### config.mk
export PLATFORM = asap7
export DESIGN_NAME = instruction_fetch_unit
export DESIGN_NICKNAME = d
export VERILOG_FILES = /design/src/rtl/instruction_fetch_unit.sv
export SDC_FILE = /design/constraint.sdc
export NUM_CORES = 1
export LEC_CHECK = 0
export BUFFER_PORTS_ARGS = -buffer_cell BUFx4_ASAP7_75t_R
export CAP_MARGIN = 40
export CELL_PAD_IN_SITES_DETAIL_PLACEMENT = 0
export CELL_PAD_IN_SITES_GLOBAL_PLACEMENT = 1
export CORE_ASPECT_RATIO = 0.8
export CORE_MARGIN = 1
export CORE_UTILIZATION = 45
export CORNER = TC
export DETAILED_ROUTE_END_ITERATION = 12
export PLACE_DENSITY = 0.8
export SYNTH_ARGS = -nofsm -noshare
export SYNTH_HDL_FRONTEND = slang
export SYNTH_SLANG_ARGS = --single-unit
### constraint.sdc
# times in ps, capacitances in fF
create_clock -name Clk -period 680 [get_ports Clk]
set_clock_uncertainty 15 [all_clocks]
set_input_delay 68 -clock Clk [delete_from_list [all_inputs] [get_ports Clk]]
set_output_delay 68 -clock Clk [all_outputs]
set_load 1 [all_outputs]
### src/rtl/instruction_fetch_unit.sv
// MIPS fetch stage: program counter, instruction-memory handshake, skid buffer and IF/ID register.
// Redirects kill any in-flight response so the decode stage never sees a wrong-path word.
module instruction_fetch_unit #(
  parameter logic [31:0] RESET_PC = 32'h0000_0000
) (
  input  logic        Clk,
  input  logic        Rst,
  input  logic        Stall,
  input  logic        Flush,
  input  logic        BranchTaken,
  input  logic [31:0] BranchTarget,
  input  logic        Jump,
  input  logic [25:0] JumpIndex,
  input  logic        JumpReg,
  input  logic [31:0] JumpRegTarget,
  output logic        IMemReq,
  output logic [31:0] IMemAddr,
  input  logic        IMemReady,
  input  logic [31:0] IMemData,
  output logic [31:0] Instruction,
  output logic [5:0]  OpCode,
  output logic [31:0] PCPlus4,
  output logic        InstrValid
);

  typedef enum logic [1:0] {
    INIT = 2'd0,
    REQ  = 2'd1,
    KILL = 2'd2,
    HOLD = 2'd3
  } state_t;

  state_t      state_r, state_s;
  logic [31:0] fetch_addr_r, fetch_addr_s;
  logic [31:0] pending_r, pending_s;
  logic [31:0] skid_instr_r, skid_instr_s;
  logic [31:0] skid_pc4_r, skid_pc4_s;
  logic [31:0] instr_r, instr_s;
  logic [31:0] pc4_r, pc4_s;
  logic        valid_r, valid_s;
  logic        redirect_s;
  logic        load_s;
  logic [31:0] target_s;
  logic [31:0] load_instr_s;
  logic [31:0] load_pc4_s;
  logic [31:0] fetch_inc_s;

  assign fetch_inc_s = fetch_addr_r + 32'd4;

  // Redirect detection and target selection (branch > jump-register > jump)
  always_comb begin
    redirect_s = BranchTaken | JumpReg | Jump;
    if (BranchTaken) begin
      target_s = BranchTarget;
    end else if (JumpReg) begin
      target_s = JumpRegTarget;
    end else begin
      target_s = {pc4_r[31:28], JumpIndex, 2'b00};
    end
  end

  // Fetch FSM: next state, fetch address, pending target and skid buffer
  always_comb begin
    state_s      = state_r;
    fetch_addr_s = fetch_addr_r;
    pending_s    = pending_r;
    skid_instr_s = skid_instr_r;
    skid_pc4_s   = skid_pc4_r;
    load_s       = 1'b0;
    load_instr_s = IMemData;
    load_pc4_s   = fetch_inc_s;
    case (state_r)
      INIT: begin
        state_s = REQ;
        if (redirect_s) begin
          fetch_addr_s = target_s;
        end else begin
          fetch_addr_s = fetch_addr_r;
        end
      end
      REQ: begin
        if (redirect_s) begin
          // A response arriving with the redirect is dropped; otherwise wait it out in KILL
          if (IMemReady) begin
            fetch_addr_s = target_s;
          end else begin
            pending_s = target_s;
            state_s   = KILL;
          end
        end else if (IMemReady) begin
          fetch_addr_s = fetch_inc_s;
          if (Stall) begin
            skid_instr_s = IMemData;
            skid_pc4_s   = fetch_inc_s;
            state_s      = HOLD;
          end else begin
            load_s = 1'b1;
          end
        end else begin
          state_s = REQ;
        end
      end
      KILL: begin
        if (IMemReady) begin
          fetch_addr_s = redirect_s ? target_s : pending_r;
          state_s      = REQ;
        end else if (redirect_s) begin
          pending_s = target_s;
        end else begin
          state_s = KILL;
        end
      end
      HOLD: begin
        if (redirect_s) begin
          fetch_addr_s = target_s;
          state_s      = REQ;
        end else if (!Stall) begin
          load_s       = 1'b1;
          load_instr_s = skid_instr_r;
          load_pc4_s   = skid_pc4_r;
          state_s      = REQ;
        end else begin
          state_s = HOLD;
        end
      end
      default: begin
        state_s = INIT;
      end
    endcase
  end

  // IF/ID update: flush beats stall beats load
  always_comb begin
    instr_s = instr_r;
    pc4_s   = pc4_r;
    valid_s = valid_r;
    if (redirect_s | Flush) begin
      instr_s = 32'h0000_0000;
      valid_s = 1'b0;
    end else if (Stall) begin
      valid_s = valid_r;
    end else if (load_s) begin
      instr_s = load_instr_s;
      pc4_s   = load_pc4_s;
      valid_s = 1'b1;
    end else begin
      valid_s = valid_r;
    end
  end

  // State and datapath registers
  always_ff @(posedge Clk or posedge Rst) begin
    if (Rst) begin
      state_r      <= INIT;
      fetch_addr_r <= RESET_PC;
      pending_r    <= 32'h0000_0000;
      skid_instr_r <= 32'h0000_0000;
      skid_pc4_r   <= 32'h0000_0000;
      instr_r      <= 32'h0000_0000;
      pc4_r        <= 32'h0000_0000;
      valid_r      <= 1'b0;
    end else begin
      state_r      <= state_s;
      fetch_addr_r <= fetch_addr_s;
      pending_r    <= pending_s;
      skid_instr_r <= skid_instr_s;
      skid_pc4_r   <= skid_pc4_s;
      instr_r      <= instr_s;
      pc4_r        <= pc4_s;
      valid_r      <= valid_s;
    end
  end

  assign IMemReq     = (state_r == REQ) | (state_r == KILL);
  assign IMemAddr    = fetch_addr_r;
  assign Instruction = instr_r;
  assign OpCode      = instr_r[31:26];
  assign PCPlus4     = pc4_r;
  assign InstrValid  = valid_r;

endmodule

# After elaboration in Yosys (flattened, before gate mapping)
# Cells that the tools add are included.
# W data, S select, Z words.
# word_totals
regBits	195
elab_cells	78
output_inout_bits	104
in_bits	130
# classes
muxes	39
reduce_logical	10
n_bitwise	7
eq_ne	13
n_addsub	1
# op_table
cell	count
$mux W32	20
$pmux W32 S3	1
$pmux W32 S2	1
$add A32 B3 Y32 const B	1
$mux W2	8
$reduce_and A3 Y1	4
$ne A2 B2 Y1 const B	5
$ne A3 B3 Y1 const B	3
$pmux W2 S4	1
$mux W1	7
$eq A2 B2 Y1 const B	2
$ne A2 B1 Y1 const B	2
$or A1 B1 Y1	4
$reduce_and A4 Y1	1
$reduce_bool A2 Y1	2
$not A1 Y1	3
$eq A2 B1 Y1 const B	1
$logic_not A2 Y1	1
$pmux W1 S2	1
$reduce_and A2 Y1	1
$reduce_or A2 Y1	1

# Longest topological paths before layout
# Gate-level depths: netlist of run 1.
# depth
word_depth	7
ltp_mapped	8
mapped_depth_nobuf	6

# Worst setup path before layout of run 1
# No wires, ideal clock.
# synth_timing
path_kind	register to register
start	register fetch_addr_r[2] (netlist: IMemAddr[2])
end	register fetch_addr_r[30] (netlist: IMemAddr[30])
setup_slack_ps	312.9
arrival_time_ps	324.5
period_less_slack_ps	367.1
setup_ps	27.5
n_path_buf	1
path_stages_with_launch	8
required_ps	637.5
cell_sequence	DFFASRHQNx1 OR5x1 BUFx3 OR4x1 OR5x1 OR4x1 AND2x2 AOI22x1
# synth_between
elab_chain_len	4
# synth_lines
element	line_no	rtl
start: declaration	34	logic [31:0] fetch_addr_r, fetch_addr_s;
start signal: assignment	164	fetch_addr_r <= fetch_addr_s;
$add A32 B3 Y32	48	assign fetch_inc_s = fetch_addr_r + 32'd4;
$mux W32	90	end else if (IMemReady) begin
$mux W32	82	if (redirect_s) begin
$pmux W32 S3	72	case (state_r)
# Every way passes these cells. The select of a mux whose other input is x is not followed.
# A chain may end at the register's enable or synchronous reset.

# Final worst setup path of run 1
# layout_timing
start	register state_r[1]
end	register pending_r[14]
# layout_between
elab_chain_len	3
word_cells_on_any_way	8
classes_between	eq/ne (5); mux (1); reduce/logical (2)
# layout_lines
element	line_no	rtl
start: declaration	33	state_t state_r, state_s;
start signal: assignment	163	state_r <= state_s;
$eq A2 B1 Y1 or $eq A2 B2 Y1 (tied branches)	72	
$ne A2 B2 Y1 (no line) or $reduce_bool A2 Y1 (tied branches)	--	
$reduce_and A4 Y1 (no line)	--	
end signal: assignment	165	pending_r <= pending_s;
end: declaration	35	logic [31:0] pending_r, pending_s;
# Several ways; a longest one is shown, not always the timed one.

==> metrics.csv, run 1 <==
stage,metric,value,unit
status,status,"finished, violations left",
status,failing checks,max-slew violations,
clocking,clk slew on worst S/H paths,15,ps
yosys,Cells after Synth,1254,
clocking,postcts setup bufs,0,
worst_setup_path,Slowest cell on crit path,NOR2x2,
placement,cell count after placement,1722,
route,drt total wl,4258,um
sta,"Slew Viols, Final",3,
global_routing,vias in the first global route,11610,
power_and_ir_drop,power after layout,1.715,mW
power_and_ir_drop,VDD IR-drop max,4.061,mV
power_and_ir_drop,LEAKAGE,158.1,nW
worst_setup_path,WP buf/inv,2,
clocking,Clock Path Buffers,2,
route,DRT M2 WL,1691,um
yosys,"Distinct cells, synth",34,
clocking,H-tree depth,4,
route,DR WL M3,1817,um
sta,Final Hold Viols,0,
cells_and_area,"most common cell after layout, fill and taps aside",BUFx4,
yosys,adder-cell area share of the yosys netlist,0,%
yosys,Yosys reg bits,195,
flow_run,Max Cap Viol,0,
worst_setup_path,Crit Path Category,reg2reg,
worst_setup_path,WP data arrival,558,ps
worst_setup_path,Startpoint Class,flop,
floorplanning,standard-cell rows,64,
hold_path,Hold Crit Class,in2async,
worst_setup_path,worst path required time,725,ps
global_routing,largest net degree at the start of global routing,117,
placement,RePlAce Congestion,0.5767,
route,DR vias/cell,7.427,
worst_setup_path,Critical Path End Type,flop,
floorplanning,Initial Util,45.38,%
route,drt drc,0,
route,WL M4,596,um
yosys,xor/xnor share of the synthesized area,1.992,%
route,ANT nets after route,0,
cells_and_area,n_diodes,0,
yosys,"Avg Cell Area, Syn",0.1354,um2
cells_and_area,post-layout util,56.08,%
yosys,post-synthesis simple-gate area fraction,20.39,%
yosys,largest family of logic cells by synthesized area,compound AO/OA/AOI/OAI gates,
floorplanning,die area,459.5,um2
sta,setup tns final,0,ps
global_routing,gr ovfl total,0,
sta,Fmax,1.951,GHz
placement,DP HPWL,3082,um
cells_and_area,"commonest non-fill, non-tap cells in the layout","233 x BUFx4, 195 x DFFASRHQNx1, 195 x TIEHIx1, 140 x INVx1, 123 x AO21x1",
clocking,# clock sinks,195,
sta,Final min period,512.6,ps
floorplanning,Core Footprint,374.2,um2
yosys,register area share after synthesis,43.53,%
yosys,complex-gate fraction of the synthesized area,26.03,%
power_and_ir_drop,pwr/cell area,8173,nW/um2
sta,worst slew pin tran,320.2,ps
yosys,Mapped Area,169.8,um2
route,drt pass-1 iters,4,
route,via count,13270,
global_routing,first-pass GRT wire length,6435,um
floorplanning,die width,23.72,um
route,post-DR wirelength/cell,2.383,um
cells_and_area,Non-Filler Instances,1787,
worst_setup_path,crit-path max cell delay,106,ps
floorplanning,Top Ports,234,
clocking,worst skew pair latency,84,ps
clocking,CTS tree,done,
floorplanning,Die Ht,19.37,um
clocking,post-CTS sizing,0,
worst_setup_path,worst-path cell chain,BUFx3 > INVx1 > OR3x1 > NAND2x2 > NOR2x2 > NOR2x1 > AO21x1,
worst_setup_path,cell family with most CP delay,simple AND/OR/NAND/NOR gates,
global_routing,GR Util All Layers,11.16,%
sta,Fin Hold WS,11.60,ps
sta,Final Cycle Share,75.38,%
sta,RSZ-0062 raised after global routing,false,
clocking,clock root cell,BUFx8,
route,Detailed Route Iter0 Violations,275,
cells_and_area,share of cells above drive strength 1,34.90,%
cells_and_area,Final nets,1776,
clocking,total CTS buffers,17,
worst_setup_path,worst-path maximum fanout,45,
cells_and_area,area growth from synthesis to layout,23.59,%
sta,final setup fails,0,
placement,Port Buffer Count,233,
cells_and_area,fillers,2021,
sta,Rel. slew slack,-0.06601,%
yosys,synth warn,1,
clocking,Hold Buf Count CTS,29,
-- per-layer routing --
layer	share of wire, %	GRT usage, %
M2	40	28.33
M3	43	19.27
M4	14	5.179
M5	3.6	2.581
M6	0	0
M7	0	0
-- stage by stage --
| stage | instance area (um2) | worst slack, ps |
|---|---|---|
| detailed placement | 200.0 | 151.9 |
| floorplan | 178.3 | 63.05 |
| CTS | 209.6 | 178.4 |
| global placement | 200.0 | 162.1 |
| finish | 209.9 | 167.4 |
| global route | 209.9 | 147.4 |
-- area by class of cell --
cell class	count	area, um2	area share [%]
clock buffers	17	5.307	2.529
clock inverters	15	2.100	1.000
inverters	141	6.211	2.960
multi-input cells	815	82.20	39.17
flip-flops and latches	195	73.92	35.23
well taps	128	3.732	1.779
tie cells	195	8.529	4.064
repair buffers	281	27.85	13.27
-- kinds of logic after synthesis --
logic type / count (synthesis)
DFF: 195
buffers and inverters: 243
xor gates and xnor gates: 21
and+or+nand+nor: 387
AOI/OAI and AO/OA: 407
other: 1
-- where the power goes --
group / leakage, nW / internal [mW] / switching (mW)
combinational: 113 / 0.383 / 0.347
sequential: 34.5 / 0.529 / 0.122
clock: 10.3 / 0.179 / 0.154
-- flip-flops by register name (all words and copies together), names as in the netlist --
signal,count
InstrValid,1
IMemAddr,32
PCPlus4,32
state_r,2
pending_r,32
skid_pc4_r,32
Instruction,32
skid_instr_r,32
-- worst register-to-register path: cells and delay by family, from the launching register on --
family | cells | stage delay [ps]
flip-flops | 1 | 54
AND/OR/NAND/NOR | 4 | 316
buffers and inverters | 2 | 86
AO/OA/AOI/OAI | 1 | 22
-- final timing paths --
path                              start            end  slack, ps  cells past startpoint
hold reg to reg            pending_r[9]   pending_r[9]         41                      1
setup reg to reg             state_r[1]  pending_r[14]        167                      7
max in group asynchronous           Rst  pending_r[24]        443                      4
min in group Clk                  Flush     InstrValid         19                      4
setup / recovery             state_r[1]  pending_r[14]        167                      7
hold / removal                      Rst    PCPlus4[18]         12                      3
-- cells in the mapped netlist --
cell type | count | area [um2]
NAND2x2 | 1 | 0.1458
AND2x2 | 53 | 4.636
AOI221x1 | 6 | 1.225
OR2x2 | 51 | 4.461
BUFx2 | 100 | 7.290
OA22x2 | 2 | 0.2916
NAND2x1 | 121 | 10.59
AO22x1 | 2 | 0.2624
DFFASRHQNx1 | 195 | 73.92
OA21x2 | 99 | 10.10
OR3x1 | 45 | 3.937
AOI22x1 | 17 | 2.479
NOR3x1 | 2 | 0.3208
AND5x1 | 3 | 0.3499
XNOR2x1 | 1 | 0.1750
AOI211x1 | 1 | 0.1750
AO222x2 | 6 | 1.050
AND4x1 | 3 | 0.3062
AOI21x1 | 21 | 2.449
OA211x2 | 32 | 3.732
AO32x1 | 44 | 5.132
NOR2x1 | 55 | 4.811
OR4x1 | 20 | 2.041
NOR2x2 | 1 | 0.1458
XNOR2x2 | 19 | 3.047
TIEHIx1 | 1 | 0.04374
XOR2x2 | 1 | 0.1604
BUFx3 | 2 | 0.1750
INVx1 | 141 | 6.167
OR5x1 | 3 | 0.3499
OAI21x1 | 46 | 5.365
AO221x1 | 8 | 1.166
AO21x1 | 123 | 10.76
AND3x1 | 29 | 2.537
(Power assumes the default switching activity.)
==> inputs of run 2 (changes only) <==
CORE_UTILIZATION = 41   (was 45)
PLACE_DENSITY = 0.77   (was 0.8)
clock period = 460 ps   (was 680 ps; I/O delays follow)
==> run 2 against run 1 <==
- core utilization shrank 3.7 points
- critical path depth is the same
- largest power group unchanged
- die area grew 8.8%
- non-clock buffer count grew 64
- hold slack lost 3.4 ps
- the run now ends clean
- first-iteration DRC count shrank 0.36%
- clock power grew 51%
- total power grew 50%
- register-to-register slack lost 110 ps
- clock-buffer cell count grew 6
- sequential share of layout area shrank 0.84 points
- critical path type unchanged
- fmax grew 26%
==> metrics.csv, run 2 (synthesis gave the netlist of run 1 again) <==
stage,metric,value,unit
worst_setup_path,worst-path cell chain,OR5x1 > OR4x1 > BUFx3 > OR4x1 > XNOR2x2 > AO21x1 > OA21x2,
hold_path,WHS Path Cells,3,
worst_setup_path,R2R Setup Slk,53,ps
worst_setup_path,WP buf/inv,1,
placement,Post-DP Area,202.7,um2
floorplanning,die area,500.0,um2
worst_setup_path,crit-path max cell delay,75,ps
sta,setup tns final,0,ps
power_and_ir_drop,power after layout,2.569,mW
sta,Fmax,2.460,GHz
power_and_ir_drop,pwr/cell area,11950,nW/um2
sta,Final min period,406.5,ps
sta,worst slew pin tran,147.4,ps
route,DRT M2 WL,1849,um
placement,Port Buffer Count,233,
status,status,"complete, no violations",
worst_setup_path,cell family with most CP delay,simple AND/OR/NAND/NOR gates,
route,drt drc,0,
route,drt total wl,4329,um
floorplanning,Die Ht,20.20,um
placement,RePlAce Congestion,0.5790,
clocking,total CTS buffers,17,
cells_and_area,post-layout util,52.40,%
flow_run,Max Cap Viol,0,
worst_setup_path,CP Launch Point,IMemAddr[6],
worst_setup_path,worst path required time,504,ps
sta,"Slew Viols, Final",0,
sta,RSZ-0062 raised after global routing,false,
cells_and_area,fillers,2219,
power_and_ir_drop,LEAKAGE,165.4,nW
sta,Final Hold Viols,0,
route,DR vias/cell,7.198,
route,DR WL M3,1944,um
cells_and_area,"commonest non-fill, non-tap cells in the layout","233 x BUFx4, 195 x DFFASRHQNx1, 195 x TIEHIx1, 140 x INVx1, 123 x AO21x1",
global_routing,first-pass GRT wire length,6679,um
route,via count,13370,
hold_path,Hold Path Origin,Stall,
clocking,post-CTS sizing,0,
global_routing,largest net degree at the start of global routing,59,
worst_setup_path,worst-path maximum fanout,10,
route,ANT nets after route,0,
worst_setup_path,worst reg2reg path depth,7,
worst_setup_path,Critical Path Most Common Cell,OR4x1,
cells_and_area,n_diodes,0,
cells_and_area,Non-Filler Instances,1857,
cells_and_area,area growth from synthesis to layout,26.61,%
clocking,clk slew on worst S/H paths,14,ps
worst_setup_path,reg2reg start,IMemAddr[6],
floorplanning,Core Footprint,410.3,um2
placement,DP HPWL,3256,um
worst_setup_path,WP data arrival,450,ps
hold_path,endpoint of the worst hold path,state_r[1],
sta,final worst slack,53.50,ps
cells_and_area,"most common cell after layout, fill and taps aside",BUFx4,
global_routing,GR Util All Layers,10.51,%
route,Detailed Route Iter0 Violations,274,
worst_setup_path,Crit Path Category,reg2reg,
clocking,# clock sinks,195,
worst_setup_path,Critical Path End Type,flop,
route,post-DR wirelength/cell,2.331,um
worst_setup_path,Startpoint Class,flop,
global_routing,vias in the first global route,12020,
cells_and_area,share of cells above drive strength 1,37.32,%
clocking,H-tree depth,4,
power_and_ir_drop,VDD IR-drop max,3.263,mV
cells_and_area,Final nets,1840,
route,WL M4,405,um
floorplanning,standard-cell rows,67,
global_routing,gr ovfl total,0,
floorplanning,Initial Util,41.39,%
clocking,Clock Path Buffers,2,
placement,pre-CTS setup slack,61.17,ps
sta,Final Cycle Share,88.37,%
worst_setup_path,Slowest cell on crit path,OR5x1,
clocking,clock root cell,BUFx8,
clocking,CTS tree,done,
worst_setup_path,R2R Path End,PCPlus4[24],
hold_path,Hold Crit Class,in2reg,
floorplanning,die width,24.75,um
placement,cell count after placement,1754,
clocking,worst skew pair latency,81,ps
route,drt pass-1 iters,5,
sta,Rel. slew slack,53.92,%
sta,Fin Hold WS,8.170,ps
sta,final setup fails,0,
cells_and_area,design area,215.0,um2
floorplanning,Top Ports,234,
run 2: layer usage:
layer  up-vias  part of all wire, %  GRT usage (%)
M4         141                  9.4          3.255
M3         773                   45          19.11
M7           -                    0              0
M6           0                    0              0
M2        7472                   43          27.25
M1        4980                    -              -
M5           0                  3.0          2.177
run 2: worst min-delay path: stages:
cell    delay, ps
BUFx4          25
AO22x1         22
AO22x1         21
run 2: area by class of cell:
class	instances	area, um2	share of cell area [%]
multi-input combinational	815	82.20	38.24
inverter	141	6.226	2.896
tap	134	3.907	1.818
sequential	195	73.92	34.38
clock buffer	23	6.240	2.903
timing repair buffer	345	33.13	15.41
clock inverter	9	0.8311	0.3866
tie	195	8.529	3.967
run 2: worst max-delay path by stage:
stage	to	cells after the start
floorplan	IMemAddr[30]	7
CTS	PCPlus4[24]	7
global placement	PCPlus4[24]	7
global route	PCPlus4[24]	7
detailed placement	PCPlus4[24]	7
finish	PCPlus4[24]	7
run 2: where the power goes:
| part | internal (mW) | switching, mW |
|---|---|---|
| clock network | 0.294 | 0.210 |
| logic | 0.583 | 0.518 |
| registers | 0.782 | 0.181 |
run 2: what timing repair did:
item	4_1_cts	5_1_grt
hold endpoints to repair	121	0
setup buffers	0	0
hold buffers	71	0
==> inputs of run 3 (changes only) <==
ABC_AREA = 1   (was unset)
CORE_UTILIZATION = 42   (was 41)
==> run 3 against run 2 <==
- core utilization increased by 0.20 points
- fmax increased by 1.9%
- die area increased by 6.3%
- synthesized cell count increased by 8.6%
- register-to-register slack improved by 8 ps
- global-route usage increased by 0.12 points
- first-iteration DRC count decreased by 15%
- synthesized area increased by 9.5%
- flip-flop and latch count unchanged
- non-clock buffer count decreased by 16
- clock-buffer cell count decreased by 2
- largest cell class unchanged
- highest routed layer unchanged
==> metrics.csv, run 3 <==
stage,metric,value,unit
yosys,adder-cell area share of the yosys netlist,0,%
cells_and_area,n_diodes,0,
clocking,CTS tree,done,
yosys,biggest area consumer among synthesized cells,DFFASRHQNx1,
clocking,# clock sinks,195,
worst_setup_path,Crit Path Category,reg2reg,
route,drt drc,0,
route,drt total wl,4625,um
worst_setup_path,R2R Setup Slk,61,ps
power_and_ir_drop,power after layout,2.452,mW
yosys,largest family of logic cells by synthesized area,compound AO/OA/AOI/OAI gates,
flow_run,Max Cap Viol,0,
yosys,complex-gate fraction of the synthesized area,26.95,%
yosys,"Distinct cells, synth",31,
yosys,ys async rst share,100.0,%
sta,setup tns final,0,ps
worst_setup_path,crit-path max cell delay,76,ps
sta,final setup fails,0,
clocking,Clock Path Buffers,2,
floorplanning,Die Ht,20.82,um
global_routing,vias in the first global route,12630,
worst_setup_path,Slowest cell on crit path,DFFASRHQNx1,
clocking,total CTS buffers,17,
hold_path,Hold Crit Class,in2reg,
clocking,Hold Buf Count CTS,70,
placement,cell count after placement,1863,
floorplanning,die area,531.4,um2
cells_and_area,design area,230.2,um2
route,via count,13990,
placement,Post-DP Area,218.1,um2
route,DR vias/cell,7.119,
cells_and_area,share of cells above drive strength 1,29.50,%
clocking,clock root cell,BUFx8,
yosys,most common cell in the synthesized netlist,DFFASRHQNx1,
worst_setup_path,worst-path cell chain,INVx2 > NAND2x1 > NOR2x2 > BUFx3 > NOR2x1 > BUFx3 > OA21x2 > AOI22x1,
worst_setup_path,Critical Path End Type,flop,
sta,Final Hold Viols,0,
yosys,Synth top cells by count,"195 x DFFASRHQNx1, 171 x NOR2x1, 154 x NAND2x1",
clocking,H-tree depth,4,
floorplanning,die width,25.53,um
worst_setup_path,worst path required time,502,ps
worst_setup_path,worst reg2reg path depth,8,
yosys,Synth area leaders,"DFFASRHQNx1 40%, NOR2x1 8.0%, NAND2x1 7.2%",
worst_setup_path,worst-path maximum fanout,33,
yosys,register area share after synthesis,39.75,%
placement,RePlAce Congestion,0.5769,
sta,worst slew pin tran,188.2,ps
sta,Fmax,2.507,GHz
yosys,Mapped Area,186.0,um2
sta,Rel. slew slack,41.17,%
cells_and_area,"commonest non-fill, non-tap cells in the layout","233 x BUFx4, 195 x DFFASRHQNx1, 195 x TIEHIx1, 171 x NOR2x1, 154 x NAND2x1",
global_routing,gr ovfl total,0,
power_and_ir_drop,pwr/cell area,10650,nW/um2
sta,Final Cycle Share,86.70,%
global_routing,first-pass GRT wire length,7085,um
route,ANT nets after route,0,
sta,Final min period,398.8,ps
yosys,Yosys top cell area share,39.75,%
sta,Fin Hold WS,7.617,ps
route,drt pass-1 iters,4,
cells_and_area,area growth from synthesis to layout,23.80,%
global_routing,largest net degree at the start of global routing,97,
status,status,"complete, no violations",
global_routing,GR Util All Layers,10.62,%
floorplanning,Top Ports,234,
yosys,Main synth FF type,DFFASRHQNx1,
sta,RSZ-0062 raised after global routing,false,
floorplanning,standard-cell rows,69,
worst_setup_path,Startpoint Class,flop,
yosys,synth warn,1,
clocking,post-CTS sizing,0,
yosys,Cells after Synth,1362,
placement,DP HPWL,3306,um
cells_and_area,Non-Filler Instances,1965,
floorplanning,Core Footprint,437.6,um2
worst_setup_path,WP data arrival,441,ps
route,Detailed Route Iter0 Violations,232,
placement,Port Buffer Count,233,
hold_path,WHS Path Cells,4,
clocking,clk slew on worst S/H paths,14,ps
clocking,worst skew pair latency,82,ps
yosys,"Avg Cell Area, Syn",0.1365,um2
clocking,postcts setup bufs,0,
yosys,post-synthesis simple-gate area fraction,24.99,%
floorplanning,Initial Util,42.49,%
power_and_ir_drop,LEAKAGE,168.1,nW
yosys,xor/xnor share of the synthesized area,1.207,%
cells_and_area,"most common cell after layout, fill and taps aside",BUFx4,
power_and_ir_drop,VDD IR-drop max,3.834,mV
cells_and_area,Final nets,1944,
worst_setup_path,Critical Path Most Common Cell,BUFx3,
sta,"Slew Viols, Final",0,
yosys,Yosys reg bits,195,
route,post-DR wirelength/cell,2.354,um
[run 3: cell type report]
cell class | instances | area (um2)
Clock buffer | 21 | 5.832
Clock inverter | 11 | 1.152
Fill cell | 2312 | 207.4
Inverter | 137 | 6.182
Multi-Input combinational cell | 939 | 98.82
Sequential cell | 195 | 73.92
Tap cell | 138 | 4.024
Tie cell | 195 | 8.529
Timing Repair Buffer | 329 | 31.74
[run 3: stage by stage]
| stage | util, % | setup WS [ps] |
|---|---|---|
| final | 52.60 | 61.18 |
| after detailed placement | 49.84 | 57.60 |
| after global placement | 49.84 | 58.16 |
| after global routing | 52.60 | 47.92 |
| after floorplan | - | 131.0 |
| after CTS | 52.60 | 63.69 |
[run 3: layer usage]
metal	routed length, um	global-route usage [%]	up-vias
M3	2116	19.56	817
M1	-	-	5168
M5	138	2.277	0
M4	396	2.962	169
M6	0	0	0
M2	1974	27.52	7835
M7	0	0	-
[run 3: critical path: cells and delay by family (launching register included)]
family | cells | cell delay (ps)
flops | 1 | 76
buf+inv | 3 | 132
simple gates | 3 | 80
compound gates | 2 | 53
[run 3: worst paths after layout]
check,from,endpoint
max,state_r[0],pending_r[21]
min,IMemReady,state_r[1]
max reg2reg,state_r[0],pending_r[21]
min reg2reg,pending_r[3],pending_r[3]
max in group asynchronous,Rst,IMemAddr[21]
min in group asynchronous,Rst,PCPlus4[7]
[run 3: kinds of logic after synthesis]
kind of cell | count (synthesis)
AOI/OAI and AO/OA | 437
other | 1
and+or+nand+nor | 488
xor gates and xnor gates | 14
DFF | 195
buffers and inverters | 227
[run 3: power breakdown]
part / total [mW] / internal [mW] / switching (mW)
Sequential: 0.911 / 0.735 / 0.176
Combinational: 1.05 / 0.494 / 0.557
Clock: 0.490 / 0.277 / 0.213
